===== src/rtl/fp_stft_pkg.sv =====
// Shared constants and types for the floating-point STFT framer and 4-point FFT stage.
package fp_stft_pkg;

    localparam int unsigned FP_W   = 32;
    localparam int unsigned FFT_N  = 4;
    localparam int unsigned FILL_W = 3;

    localparam logic [FP_W-1:0] FP_ZERO      = 32'h0000_0000;
    localparam logic [FP_W-1:0] FP_ONE       = 32'h3F80_0000;
    localparam logic [FP_W-1:0] FP_MINUS_ONE = 32'hBF80_0000;

    typedef enum logic {
        PRIME  = 1'b0,
        STEADY = 1'b1
    } framer_state_e;

    // x0 oldest, x3 newest
    typedef struct packed {
        logic [FP_W-1:0] x0;
        logic [FP_W-1:0] x1;
        logic [FP_W-1:0] x2;
        logic [FP_W-1:0] x3;
    } fp_frame_t;

endpackage


===== src/rtl/fp_frame_shreg.sv =====
// 4-deep x 32-bit sample window; shifts toward x0 and loads the newest sample into x3.
module fp_frame_shreg
    import fp_stft_pkg::*;
(
    input  logic            clk,
    input  logic            rst,
    input  logic            shift,
    input  logic [FP_W-1:0] d,
    output fp_frame_t       q
);

    always_ff @(posedge clk or posedge rst) begin
        if (rst) begin
            q <= '0;
        end else if (shift) begin
            q.x0 <= q.x1;
            q.x1 <= q.x2;
            q.x2 <= q.x3;
            q.x3 <= d;
        end
    end

endmodule


===== src/rtl/fp_stft_framer.sv =====
// Forms overlapping 4-sample frames from a serial FP32 stream and presents them as
// four complex FFT inputs behind a registered valid/ready slot.
module fp_stft_framer
    import fp_stft_pkg::*;
#(
    parameter int unsigned HOP   = 2,
    parameter int unsigned CNT_W = 16
) (
    input  logic             clk,
    input  logic             rst,
    input  logic             in_valid,
    input  logic [FP_W-1:0]  in_data,
    output logic             in_ready,
    output logic             out_valid,
    input  logic             out_ready,
    output logic [FP_W-1:0]  re_x0,
    output logic [FP_W-1:0]  re_x1,
    output logic [FP_W-1:0]  re_x2,
    output logic [FP_W-1:0]  re_x3,
    output logic [FP_W-1:0]  im_x0,
    output logic [FP_W-1:0]  im_x1,
    output logic [FP_W-1:0]  im_x2,
    output logic [FP_W-1:0]  im_x3,
    output logic [CNT_W-1:0] frame_cnt,
    output logic             overrun
);

    if (HOP == 0 || HOP > FFT_N) begin : g_hop_check
        $error("fp_stft_framer: HOP must be in 1..4");
    end

    framer_state_e     state, state_next;
    logic [FILL_W-1:0] fill, fill_next;
    logic [FILL_W-1:0] target_c;
    logic              completing_c;
    logic              in_accept_c;
    logic              out_accept_c;
    logic              snapshot_c;
    logic              stall_c;
    logic [2:0]        stall_run;
    fp_frame_t         sr;
    fp_frame_t         frame;

    assign target_c     = (state == PRIME) ? FILL_W'(FFT_N) : FILL_W'(HOP);
    assign completing_c = (fill + FILL_W'(1)) == target_c;
    // Only the sample that would complete a frame waits for the output slot.
    assign in_ready     = !completing_c || !out_valid || out_ready;
    assign in_accept_c  = in_valid && in_ready;
    assign out_accept_c = out_valid && out_ready;
    assign snapshot_c   = in_accept_c && completing_c;
    assign stall_c      = in_valid && !in_ready;

    fp_frame_shreg u_shreg (
        .clk   (clk),
        .rst   (rst),
        .shift (in_accept_c),
        .d     (in_data),
        .q     (sr)
    );

    always_ff @(posedge clk or posedge rst) begin
        if (rst) begin
            state <= PRIME;
            fill  <= '0;
        end else begin
            state <= state_next;
            fill  <= fill_next;
        end
    end

    always_comb begin
        state_next = state;
        fill_next  = fill;
        if (in_accept_c) begin
            if (completing_c) begin
                fill_next  = '0;
                state_next = STEADY;
            end else begin
                fill_next = fill + FILL_W'(1);
            end
        end
    end

    // Output slot: a snapshot on the same edge as an output accept replaces the frame.
    always_ff @(posedge clk or posedge rst) begin
        if (rst) begin
            frame     <= '0;
            out_valid <= 1'b0;
            frame_cnt <= '0;
        end else begin
            if (snapshot_c) begin
                frame.x0 <= sr.x1;
                frame.x1 <= sr.x2;
                frame.x2 <= sr.x3;
                frame.x3 <= in_data;
            end
            if (snapshot_c) begin
                out_valid <= 1'b1;
            end else if (out_accept_c) begin
                out_valid <= 1'b0;
            end
            if (out_accept_c) begin
                frame_cnt <= frame_cnt + CNT_W'(1);
            end
        end
    end

    // Sticky flag once a stalled sample has waited 8 consecutive cycles.
    always_ff @(posedge clk or posedge rst) begin
        if (rst) begin
            stall_run <= '0;
            overrun   <= 1'b0;
        end else if (stall_c) begin
            if (stall_run == 3'd7) begin
                overrun <= 1'b1;
            end else begin
                stall_run <= stall_run + 3'd1;
            end
        end else begin
            stall_run <= '0;
        end
    end

    assign re_x0 = frame.x0;
    assign re_x1 = frame.x1;
    assign re_x2 = frame.x2;
    assign re_x3 = frame.x3;
    assign im_x0 = FP_ZERO;
    assign im_x1 = FP_ZERO;
    assign im_x2 = FP_ZERO;
    assign im_x3 = FP_ZERO;

endmodule


===== config.mk =====
export PLATFORM = asap7
export DESIGN_NAME = fp_stft_framer
export DESIGN_NICKNAME = d
export VERILOG_FILES = /design/src/rtl/fp_stft_pkg.sv /design/src/rtl/fp_frame_shreg.sv /design/src/rtl/fp_stft_framer.sv
export SDC_FILE = /design/constraint.sdc
export NUM_CORES = 1
export LEC_CHECK = 0
export ABC_AREA = 1
export BUFFER_PORTS_ARGS = -buffer_cell BUFx2_ASAP7_75t_R
export CORE_ASPECT_RATIO = 1.4
export CORE_MARGIN = 1
export CORE_UTILIZATION = 55
export CORNER = TC
export DETAILED_ROUTE_END_ITERATION = 10
export GPL_TIMING_DRIVEN = 0
export PLACE_DENSITY = 0.8
export RECOVER_POWER = 100
export SETUP_SLACK_MARGIN = 50.0
export SYNTH_ARGS = -nofsm -noshare
export SYNTH_HDL_FRONTEND = slang
export SYNTH_HIERARCHICAL = 1
export SYNTH_MINIMUM_KEEP_SIZE = 0
export SYNTH_SLANG_ARGS = --single-unit

===== constraint.sdc =====
# times in ps, capacitances in fF
create_clock -name clk -period 510 [get_ports clk]
set_input_delay 51 -clock clk [delete_from_list [all_inputs] [get_ports clk]]
set_output_delay 51 -clock clk [all_outputs]
set_load 0.5 [all_outputs]

After elaboration in Yosys (flattened, before gate mapping)
Index checks and enable logic that the tools add are counted.
- flip-flop bits (word level): 249
- input port bits: 36
- output and inout port bits: 275
- word-level logic and storage cells: 37
- add/subtract/negate cells: 3
- equality and inequality tests: 3
- mux-type cells: 6
- reductions and logical operators: 12
- operators by type and width (cell ; number):
    $add 16x1->16 const B ; 1
    $mux 3 ; 4
    $add 3x1->3 const B ; 2
    $logic_and 1x1->1 ; 4
    $reduce_and 2->1 ; 2
    $eq 3x3->1 ; 1
    $eq 3x3->1 const B ; 1
    $logic_not 1->1 ; 3
    $logic_or 1x1->1 ; 2
    $mux 1 ; 2
    $ne 2x2->1 const B ; 1
    $reduce_bool 2->1 ; 1

Depth between registers and ports, before layout
Gate-level depths: netlist of the first run.
- word-level depth: 8
- gate-level depth with buffers: 12
- mapped depth without buffers: 9

By module
Netlist of the first run, hierarchy kept.
- modules (own cells, without submodules) (module ; times used ; cells each ; area an instance (um^2) ; seq. area each (um^2)):
    fp_stft_framer ; 1 ; 799 ; 118.083 ; 57.999
    fp_frame_shreg ; 1 ; 639 ; 94.391 ; 48.522

Worst setup path before layout of the first run
OpenSTA, ideal clock, no wires.
- path type: register -> register
- start point: register fill[1]
- end point: register u_shreg/q[93] in the netlist's numbering
- setup time: 22.0 ps
- arrival time: 285.8 ps
- data required time: 488.0 ps
- setup slack: 202.2 ps
- stages on the path, launching flop included: 11
- path buffers: 3
- period minus slack after synthesis: 307.8 ps
- cell sequence: DFFASRHQNx1 > XOR2x1 > NAND2x2 > INVx3 > NAND2x1 > AND2x4 > BUFx6f > BUFx12f > BUFx3 > NAND2x1 > NAND2x2
- cells in the longest elaborated chain, start to end: 6
- ends and longest elaborated chain (item ; RTL line ; source):
    start, declared ; fp_stft_framer.sv:33 ; logic [FILL_W-1:0] fill, fill_next;
    start signal, assigned ; fp_stft_framer.sv:67 ; fill <= fill_next;
    $add 3x1->3 ; fp_stft_framer.sv:45 ; assign completing_c = (fill + FILL_W'(1)) == target_c;
    $eq 3x3->1 ; fp_stft_framer.sv:45 ;
    $logic_not 1->1 ; fp_stft_framer.sv:47 ; assign in_ready = !completing_c || !out_valid || out_ready;
    $logic_or 1x1->1 (2 in a row) ; fp_stft_framer.sv:47 ;
    net in_ready ; fp_stft_framer.sv:13 ; output logic in_ready,
    $logic_and 1x1->1 ; fp_stft_framer.sv:48 ; assign in_accept_c = in_valid && in_ready;
    net in_accept_c ; fp_stft_framer.sv:36 ; logic in_accept_c;
    end, declared ; fp_frame_shreg.sv:9 ; output fp_frame_t q
The timed path passes the listed nets, and every way through them passes these cells.
A chain may end at the register's enable or synchronous reset.

Worst setup path after layout of the first run
- start point: register fill[1]
- end point: register u_shreg/q[73] in the netlist's numbering
- cells in the longest elaborated chain, start to end: 6
- ends and longest elaborated chain (item ; RTL line):
    $add 3x1->3 ; fp_stft_framer.sv:45
    $eq 3x3->1 ; fp_stft_framer.sv:45
    $logic_not 1->1 ; fp_stft_framer.sv:47
    $logic_or 1x1->1 (2 in a row) ; fp_stft_framer.sv:47
    $logic_and 1x1->1 ; fp_stft_framer.sv:48
    net in_accept_c ; fp_stft_framer.sv:36
The timed path passes the listed nets, and every way through them passes these cells.

==> impl_metrics.tcl, run 1 <==
set metrics [dict create \
    finalSetupTns_ps 0 \
    critPathArrivalTime_ps 471 \
    cp.buffers_inverters 4 \
    pre_cts_ws_ps 172 \
    cts_resized 0 \
    tightestPinTransition_ps 430 \
    rows 81 \
    track_usage_pct 10.0 \
    min_period_ps 409 \
    cpMaxStageDelayCell "DFFASRHQNx1" \
    clockBufferDepth 3 \
    skew_ps 7.08 \
    start_util_pct 55.5 \
    io-pin-count 311 \
    drt_iter0_drc 153 \
    endpoint_kind "register" \
    slew_headroom_pct -34.3 \
    layout_setup_ws_ps 101 \
    synth_cells 1273 \
    cts_buffers 14 \
    finalHoldViolCount 0 \
    crit_family "buffers and inverters" \
    post-route-util_pct 67.2 \
    viasPerCell 5.50 \
    die_w_microns 17.7 \
    io_buffers 182 \
    gp_congestion 0.540 \
    power_leakage_nw 158 \
    final-setup-viol-count 0 \
    core_area_sq_um 341 \
    final_cell_mix "383 x BUFx2, 254 x INVx1, 249 x DFFASRHQNx1, 249 x TIEHIx1, 227 x NAND2x1" \
    vdd_drop_max_mv 6.44 \
    hpwl_mm 2.82 \
    routed-via-count 11295 \
    wl_per_cell_microns 1.69 \
    rsz0062_at_grt "false" \
    slew_violations 48 \
    cp_max_fo 10 \
    routed_wl_mm 3.46 \
    drv_cap 0 \
    cts_sinks 249 \
    drt_pass1_iterations 4 \
    die_h_microns 24.0 \
    finalCritPeriodShare_pct 80.2 \
    syn_to_final_growth_pct 21.1 \
    grt_pass1_vias 11098 \
    p_per_area_nw_per_um2 9860 \
    max_freq_ghz 2.45 \
    clk_latency_ps 83 \
    dpl-instance-area_sq_um 226 \
    grt_max_degree 57 \
    die_area_sq_um 424 \
    grt_pass1_wl_mm 5.67 \
    max_stage_delay_ps 80 \
    violations "slew limit" \
    crit_chain "XOR2x1 > NAND2x1 > INVx1 > NAND2x1 > AND2x2 > BUFx2 > BUFx2 > BUFx2 > NAND2x1 > NAND2x2" \
    drive_gt1_share_pct 31.0 \
    hold_ws_ps 4.42 \
    postRouteAntennaNets 0 \
    ys_warn_count 33 \
    crit_path_start_kind "register" \
    grt-ovfl-total 0 \
    hold_class "input pin to register" \
    drc 0 \
    outcome "complete, but fails checks" \
    required_ps 572 \
    cts_tree "built" \
    h-tree-depth 1 \
    final_area_sq_um 229 \
    placed_cells 1995 \
    path_clk_slew_ps 19 \
    nets 1919 \
    power.total_mw 2.26 \
    fin_cells 2053 \
    postCtsSetupBuffers 0 \
    worstSetupPathType "register to register" \
    mostFrequentLayoutCell "BUFx2" \
    syn_avg_cell_area_sq_um 0.149 \
    cts_root_buf "BUFx8" \
    syn_area_sq_um 189 \
    antenna_cells 0 \
]
## metal layers
layer | GRT usage (%) | part of all wire [%] | vias to the layer above | wire [microns]
M7 | 0 | 0 | - | 0
M6 | 0 | 0 | 0 | 0
M5 | 2.23 | 3.1 | 0 | 107
M4 | 3.30 | 9.5 | 131 | 329
M3 | 22.0 | 52 | 637 | 1820
M2 | 21.5 | 35 | 6112 | 1210
M1 | - | - | 4415 | -
## tightest hold or removal path, cell delays in order
cell and delay (ps):
BUFx2 15, BUFx2 19, NAND2x1 11, OAI21x1 7
## cell type report
type / instances / area, sq um
flip-flops and latches: 249 / 94.4
inverters: 255 / 11.2
multi-input cells: 586 / 65.7
fillers: 1738 / 112
repair buffers: 220 / 16.0
plain buffers: 180 / 15.2
tie cells: 377 / 16.5
clock buffers: 23 / 5.63
well taps: 162 / 4.72
clock inverters: 1 / 0.0729
## where the power goes
group	switching, mW	internal (mW)
Sequential	0.148	0.804
Combinational	0.509	0.379
Clock	0.193	0.229
## timing repair
item,CTS,global route
hold buffers,34,0
endpoints found under the setup margin,0,0
hold endpoints to repair,92,0
## state kept, by name (all words and copies together) (netlist names)
name       count
fill           3
frame_cnt     16
out_valid      1
overrun        1
re_x0         32
re_x1         32
re_x2         32
re_x3         32
stall_run      3
state          1
u_shreg/q     96
## worst paths after layout
| path | slack [ps] | depth (start not counted) | endpoint | start |
|---|---|---|---|---|
| worst min register to register | 55 | 1 | overrun | overrun |
| worst max register to register | 101 | 10 | u_shreg/q[73] | fill[1] |
| min in group asynchronous | 39 | 3 | u_shreg/q[84] | rst |
| max in group asynchronous | 185 | 4 | re_x3[6] | rst |
| worst max-delay path | 101 | 10 | u_shreg/q[73] | fill[1] |
| worst min-delay path | 4 | 4 | u_shreg/q[17] | in_data[17] |
Note: power is estimated with default switching activity, not from simulation.
==> run 2, diff against run 1 <==
--- a/config.mk
+++ b/config.mk
@@ -9,11 +9,11 @@
 export BUFFER_PORTS_ARGS = -buffer_cell BUFx2_ASAP7_75t_R
 export CORE_ASPECT_RATIO = 1.4
 export CORE_MARGIN = 1
-export CORE_UTILIZATION = 55
+export CORE_UTILIZATION = 52
 export CORNER = TC
 export DETAILED_ROUTE_END_ITERATION = 10
 export GPL_TIMING_DRIVEN = 0
-export PLACE_DENSITY = 0.8
+export PLACE_DENSITY = 0.79
 export RECOVER_POWER = 100
 export SETUP_SLACK_MARGIN = 50.0
 export SYNTH_ARGS = -nofsm -noshare
==> constraint.sdc (replaced) <==
# times in ps, capacitances in fF
create_clock -name clk -period 360 [get_ports clk]
set_input_delay 36 -clock clk [delete_from_list [all_inputs] [get_ports clk]]
set_output_delay 36 -clock clk [all_outputs]
set_load 0.5 [all_outputs]
==> run 2 against run 1 <==
Against the previous run: the run still ends with slew limit unresolved; worst hold slack better by 2.2 ps; sequential cell count unchanged; combinational power grew 45%; final cell count is 2.5% higher; sequential share of layout area decreased by 0.45 points; first-iteration DRC count grew 16%; register-to-register slack worse by 59 ps; critical endpoint is now u_shreg/q[84].
==> impl_metrics.tcl, run 2 (same netlist as run 1, synthesis figures left out) <==
set metrics [dict create \
    grt_pass1_vias 10996 \
    drive_gt1_share_pct 28.7 \
    clk_latency_ps 83 \
    rsz0062_at_grt "true" \
    nets 1968 \
    hpwl_mm 2.79 \
    postRouteAntennaNets 0 \
    violations "slew limit" \
    wirelength_m2_mm 1.19 \
    p_per_area_nw_per_um2 13800 \
    mostFrequentLayoutCell "BUFx2" \
    wl_per_cell_microns 1.67 \
    drt_pass1_iterations 4 \
    final_area_sq_um 232 \
    cts_sinks 249 \
    worstSetupPathType "register to register" \
    routed-via-count 11403 \
    antenna_cells 0 \
    die_area_sq_um 446 \
    slew_violations 46 \
    crit_path_start_kind "register" \
    grt_max_degree 59 \
    finalCritPeriodShare_pct 88.2 \
    grt-ovfl-total 0 \
    cts_tree "built" \
    tightestPinTransition_ps 383 \
    critPathArrivalTime_ps 378 \
    path_clk_slew_ps 20 \
    vdd_drop_max_mv 9.51 \
    skew_ps 8.17 \
    max_freq_ghz 3.15 \
    largest_reg_flops 96 \
    pre_cts_ws_ps 24.5 \
    slew_headroom_pct -19.6 \
    required_ps 420 \
    start_util_pct 52.5 \
    core_area_sq_um 361 \
    h-tree-depth 1 \
    die_h_microns 24.6 \
    cts_root_buf "BUFx8" \
    drc 0 \
    outcome "complete, but fails checks" \
    gp_congestion 0.544 \
    power_leakage_nw 164 \
    drt_iter0_drc 177 \
    dpl-instance-area_sq_um 226 \
    regMostFlops "u_shreg/q" \
    endpoint_kind "register" \
    drv_cap 0 \
    fillCellCount 1899 \
    clockBufferDepth 3 \
    final_cell_mix "390 x BUFx2, 304 x NAND2x1, 254 x INVx1" \
    syn_to_final_growth_pct 22.4 \
    cts_buffers 14 \
    routed_wl_mm 3.52 \
    die_w_microns 18.1 \
    cp_max_fo 11 \
    hold_class "input pin to register" \
    route.m4.wl_microns 372 \
    track_usage_pct 9.47 \
    rows 83 \
    viasPerCell 5.42 \
    io_buffers 182 \
    m3_length_mm 1.86 \
    hold_ws_ps 6.62 \
    layout_setup_ws_ps 42.3 \
    finalHoldViolCount 0 \
    min_period_ps 318 \
    grt_pass1_wl_mm 5.58 \
    final-setup-viol-count 0 \
    io-pin-count 311 \
]
run 2: cell count changes in the layout (fill, tap and decap cells not counted), sizes merged:
cell  delta
BUF     +43
INV      +4
run 2: final cells by class:
type                    count  area (sq um)  area share, %
plain buffers             180          18.7           8.06
clock buffers              17          4.78           2.06
clock inverters             5         0.437          0.189
inverters                 255          11.2           4.83
multi-input cells         586          61.2           26.4
flip-flops and latches    249          94.4           40.7
well taps                 166          4.84           2.09
tie cells                 377          16.5           7.11
repair buffers            269          19.9           8.59
run 2: worst paths after layout:
path                              from       endpoint  slack [ps]  depth (start not counted)
min in group asynchronous          rst  u_shreg/q[74]          38                          4
hold reg to reg                overrun        overrun          55                          1
hold / removal             in_data[21]  u_shreg/q[21]           7                          5
setup reg to reg               fill[0]  u_shreg/q[84]          42                         12
max in group asynchronous          rst      re_x3[30]          55                          5
setup / recovery               fill[0]  u_shreg/q[84]          42                         12
run 2: metrics by stage:
step / std cells / TNS [ps] / util (%) / power, mW
5_1_grt: 2104 / 0 / 64.3 / 3.33
3_5_place_dp: 1999 / 0 / 62.6 / 2.70
2_1_floorplan: 1647 / 0 / - / 2.31
4_1_cts: 2095 / 0 / 65.6 / 3.28
3_3_place_gp: 1995 / -2426 / 62.1 / 2.67
6_report: 2104 / 0 / 64.3 / 3.21
run 2: layer usage:
layer  track usage (%)  share of wire (%)  vias up
M1                   -                  -     4512
M3                20.9                 53      603
M5                1.99                2.8        0
M7                   0                  0        -
M6                   0                  0        0
M2                20.3                 34     6176
M4                3.01                 11      112
run 2: what timing repair did:
| item | in CTS | in global routing |
|---|---|---|
| hold buffers | 70 | 0 |
| resized for setup | 5 | 16 |
| endpoints found under the hold margin | 133 | 0 |
| pin swaps | 0 | 3 |
| gates cloned | 0 | 4 |
| setup buffers | 4 | 5 |
| setup endpoints to repair | 96 | 68 |
run 2: critical path: stages (launching register included):
cell,delay (ps)
DFFASRHQNx1,63
INVx1,17
AND2x2,26
NAND2x2,9
INVx1,22
NAND2x2,12
AND2x2,29
BUFx12f,23
INVx4,11
BUFx12f,23
BUFx12f,23
NAND2x1,15
NAND2x2,12
run 2: report_power, final:
group          total [mW]  leakage, nW  internal (mW)  switching [mW]
Clock               0.569         7.98          0.288           0.281
Combinational        1.29          114          0.600           0.693
Sequential           1.35         41.6           1.14           0.208
==> run 3, diff against run 2 <==
--- a/config.mk
+++ b/config.mk
@@ -12,8 +12,9 @@
 export CORE_UTILIZATION = 52
 export CORNER = TC
 export DETAILED_ROUTE_END_ITERATION = 10
+export GPL_ROUTABILITY_DRIVEN = 0
 export GPL_TIMING_DRIVEN = 0
-export PLACE_DENSITY = 0.79
+export PLACE_DENSITY = 0.88
 export RECOVER_POWER = 100
 export SETUP_SLACK_MARGIN = 50.0
 export SYNTH_ARGS = -nofsm -noshare
==> run 3 against run 2 <==
Against the previous run: the flow finishes with violations (capacitance limit, slew limit); non-clock buffer count rose by 8; global-route usage grew 0.37 points; final cell count grew 0.43%; power rose by 0.57%; maximum frequency decreased by 1.8%; design area up 0.80%; count of clock-buffer cells in the layout is 5 higher; combinational power barely moved; first-iteration DRC count fell by 2.8%.
==> impl_metrics.tcl, run 3 (same netlist as run 1, synthesis figures left out) <==
set metrics [dict create \
    h-tree-depth 1 \
    final_area_sq_um 234 \
    endpoint_kind "register" \
    routed-via-count 11439 \
    die_w_microns 18.1 \
    start_util_pct 52.5 \
    finalCritPeriodShare_pct 89.8 \
    ff2ff_path_depth 9 \
    slew_headroom_pct -40.1 \
    path_clk_slew_ps 18 \
    core_area_sq_um 361 \
    cts_sinks 249 \
    crit_chain "XOR2x1 > NAND2x1 > INVx1 > NAND2x1 > AND2x2 > BUFx6f > BUFx2 > NAND2x1 > NAND2x1" \
    r2r_start "fill[1]" \
    drc 0 \
    pre_cts_ws_ps 23.8 \
    io-pin-count 311 \
    tightestPinTransition_ps 448 \
    hold_ws_ps 6.23 \
    grt_pass1_vias 11270 \
    track_usage_pct 9.84 \
    cts_root_buf "BUFx8" \
    post-route-util_pct 64.8 \
    vdd_drop_max_mv 6.84 \
    power_leakage_nw 166 \
    fin_cells 2113 \
    largest_reg_flops 96 \
    p_per_area_nw_per_um2 13800 \
    worstSetupPathType "register to register" \
    cp.buffers_inverters 3 \
    cpMaxStageDelayCell "DFFASRHQNx1" \
    rsz0062_at_grt "true" \
    grt_max_degree 56 \
    die_h_microns 24.6 \
    max_freq_ghz 3.09 \
    crit_family "simple AND/OR/NAND/NOR gates" \
    skew_ps 8.08 \
    routed_wl_mm 3.61 \
    grt_pass1_wl_mm 5.74 \
    min_from "in_data[18]" \
    viasPerCell 5.41 \
    nets 1976 \
    crit_top_cell "NAND2x1" \
    hold_depth 5 \
    antenna_cells 0 \
    clockBufferDepth 3 \
    dpl-instance-area_sq_um 226 \
    cts_buffers 14 \
    r2r_slack_ps 37 \
    finalSetupTns_ps 0 \
    finalHoldViolCount 0 \
    clk_latency_ps 83 \
    mostFrequentLayoutCell "BUFx2" \
    required_ps 419 \
    rr_endpoint "u_shreg/q[57]" \
    hold_end "u_shreg/q[18]" \
    violations "capacitance limit, slew limit" \
    grt-ovfl-total 0 \
    fillCellCount 1772 \
    die_area_sq_um 446 \
    cts_tree "built" \
    postRouteAntennaNets 0 \
    placed_cells 1999 \
    layout_setup_ws_ps 36.6 \
    min_period_ps 323 \
    wl_per_cell_microns 1.71 \
    syn_to_final_growth_pct 23.4 \
    hold_class "input pin to register" \
    regMostFlops "u_shreg/q" \
    final-setup-viol-count 0 \
    slew_violations 50 \
    drt_iter0_drc 172 \
    drv_cap 1 \
    max_stage_delay_ps 67 \
    io_buffers 182 \
    power.total_mw 3.23 \
    outcome "complete, but fails checks" \
    critPathArrivalTime_ps 382 \
    hpwl_mm 2.87 \
    rows 83 \
    final_cell_mix "396 x BUFx2, 291 x NAND2x1, 254 x INVx1" \
    drt_pass1_iterations 3 \
    cp_max_fo 10 \
    crit_path_start_kind "register" \
    drive_gt1_share_pct 29.7 \
]
run 3: changes by cell type in the layout (fill, tap and decap cells not counted):
cell,previous run,this run
BUFx24,0,1
BUFx3,14,18
BUFx8,3,5
INVx5,0,1
BUFx10,2,1
INVx3,4,0
BUFx6f,8,11
BUFx12f,24,23
BUFx4f,13,12
INVx8,1,0
BUFx2,390,396
NAND2x1,304,291
NAND2x2,60,73
run 3: tightest hold or removal path: stages:
cell and delay, ps:
BUFx2 15, BUFx2 17, BUFx2 19, NAND2x1 10, OAI21x1 8
run 3: layout make-up:
type / instances / area [sq um] / share of cell area [%]
flip-flops and latches: 249 / 94.4 / 40.4
multi-input cells: 586 / 62.0 / 26.5
repair buffers: 277 / 21.1 / 9.03
plain buffers: 180 / 18.5 / 7.92
tie cells: 377 / 16.5 / 7.05
inverters: 255 / 11.2 / 4.80
clock buffers: 22 / 5.22 / 2.23
well taps: 166 / 4.84 / 2.07
clock inverters: 1 / 0.0875 / 0.0374
run 3: worst max path at each step:
| stage | slack, ps | endpoint | depth (start not counted) | start |
|---|---|---|---|---|
| finish | 37 | u_shreg/q[57] | 9 | fill[1] |
| global route | 25 | re_x2[29] | 5 | rst |
| CTS | 48 | u_shreg/q[83] | 10 | state |
| detailed placement | 24 | u_shreg/q[73] | 10 | fill[1] |
| global placement | -24 | u_shreg/q[28] | 2 | rst |
| floorplan | 55 | u_shreg/q[66] | 10 | fill[1] |
run 3: per-layer routing:
metal  wire length, microns  up-vias  track usage [%]
M1                        -     4529                -
M2                     1170     6156             20.1
M3                     1950      629             22.1
M4                      386      125             3.42
M5                      107        0             2.23
M6                        0        0                0
M7                        0        -                0
run 3: repair_timing:
item | CTS | global route
setup buffers | 4 | 11
gates resized for setup | 4 | 20
cloned | 0 | 5
endpoints found under the setup margin | 97 | 81
endpoints found under the hold margin | 123 | 0
pin swaps | 1 | 3
hold buffers | 71 | 0
run 3: power breakdown:
group / internal (mW) / switching (mW)
Sequential: 1.14 / 0.212
Combinational: 0.603 / 0.701
Clock: 0.300 / 0.270
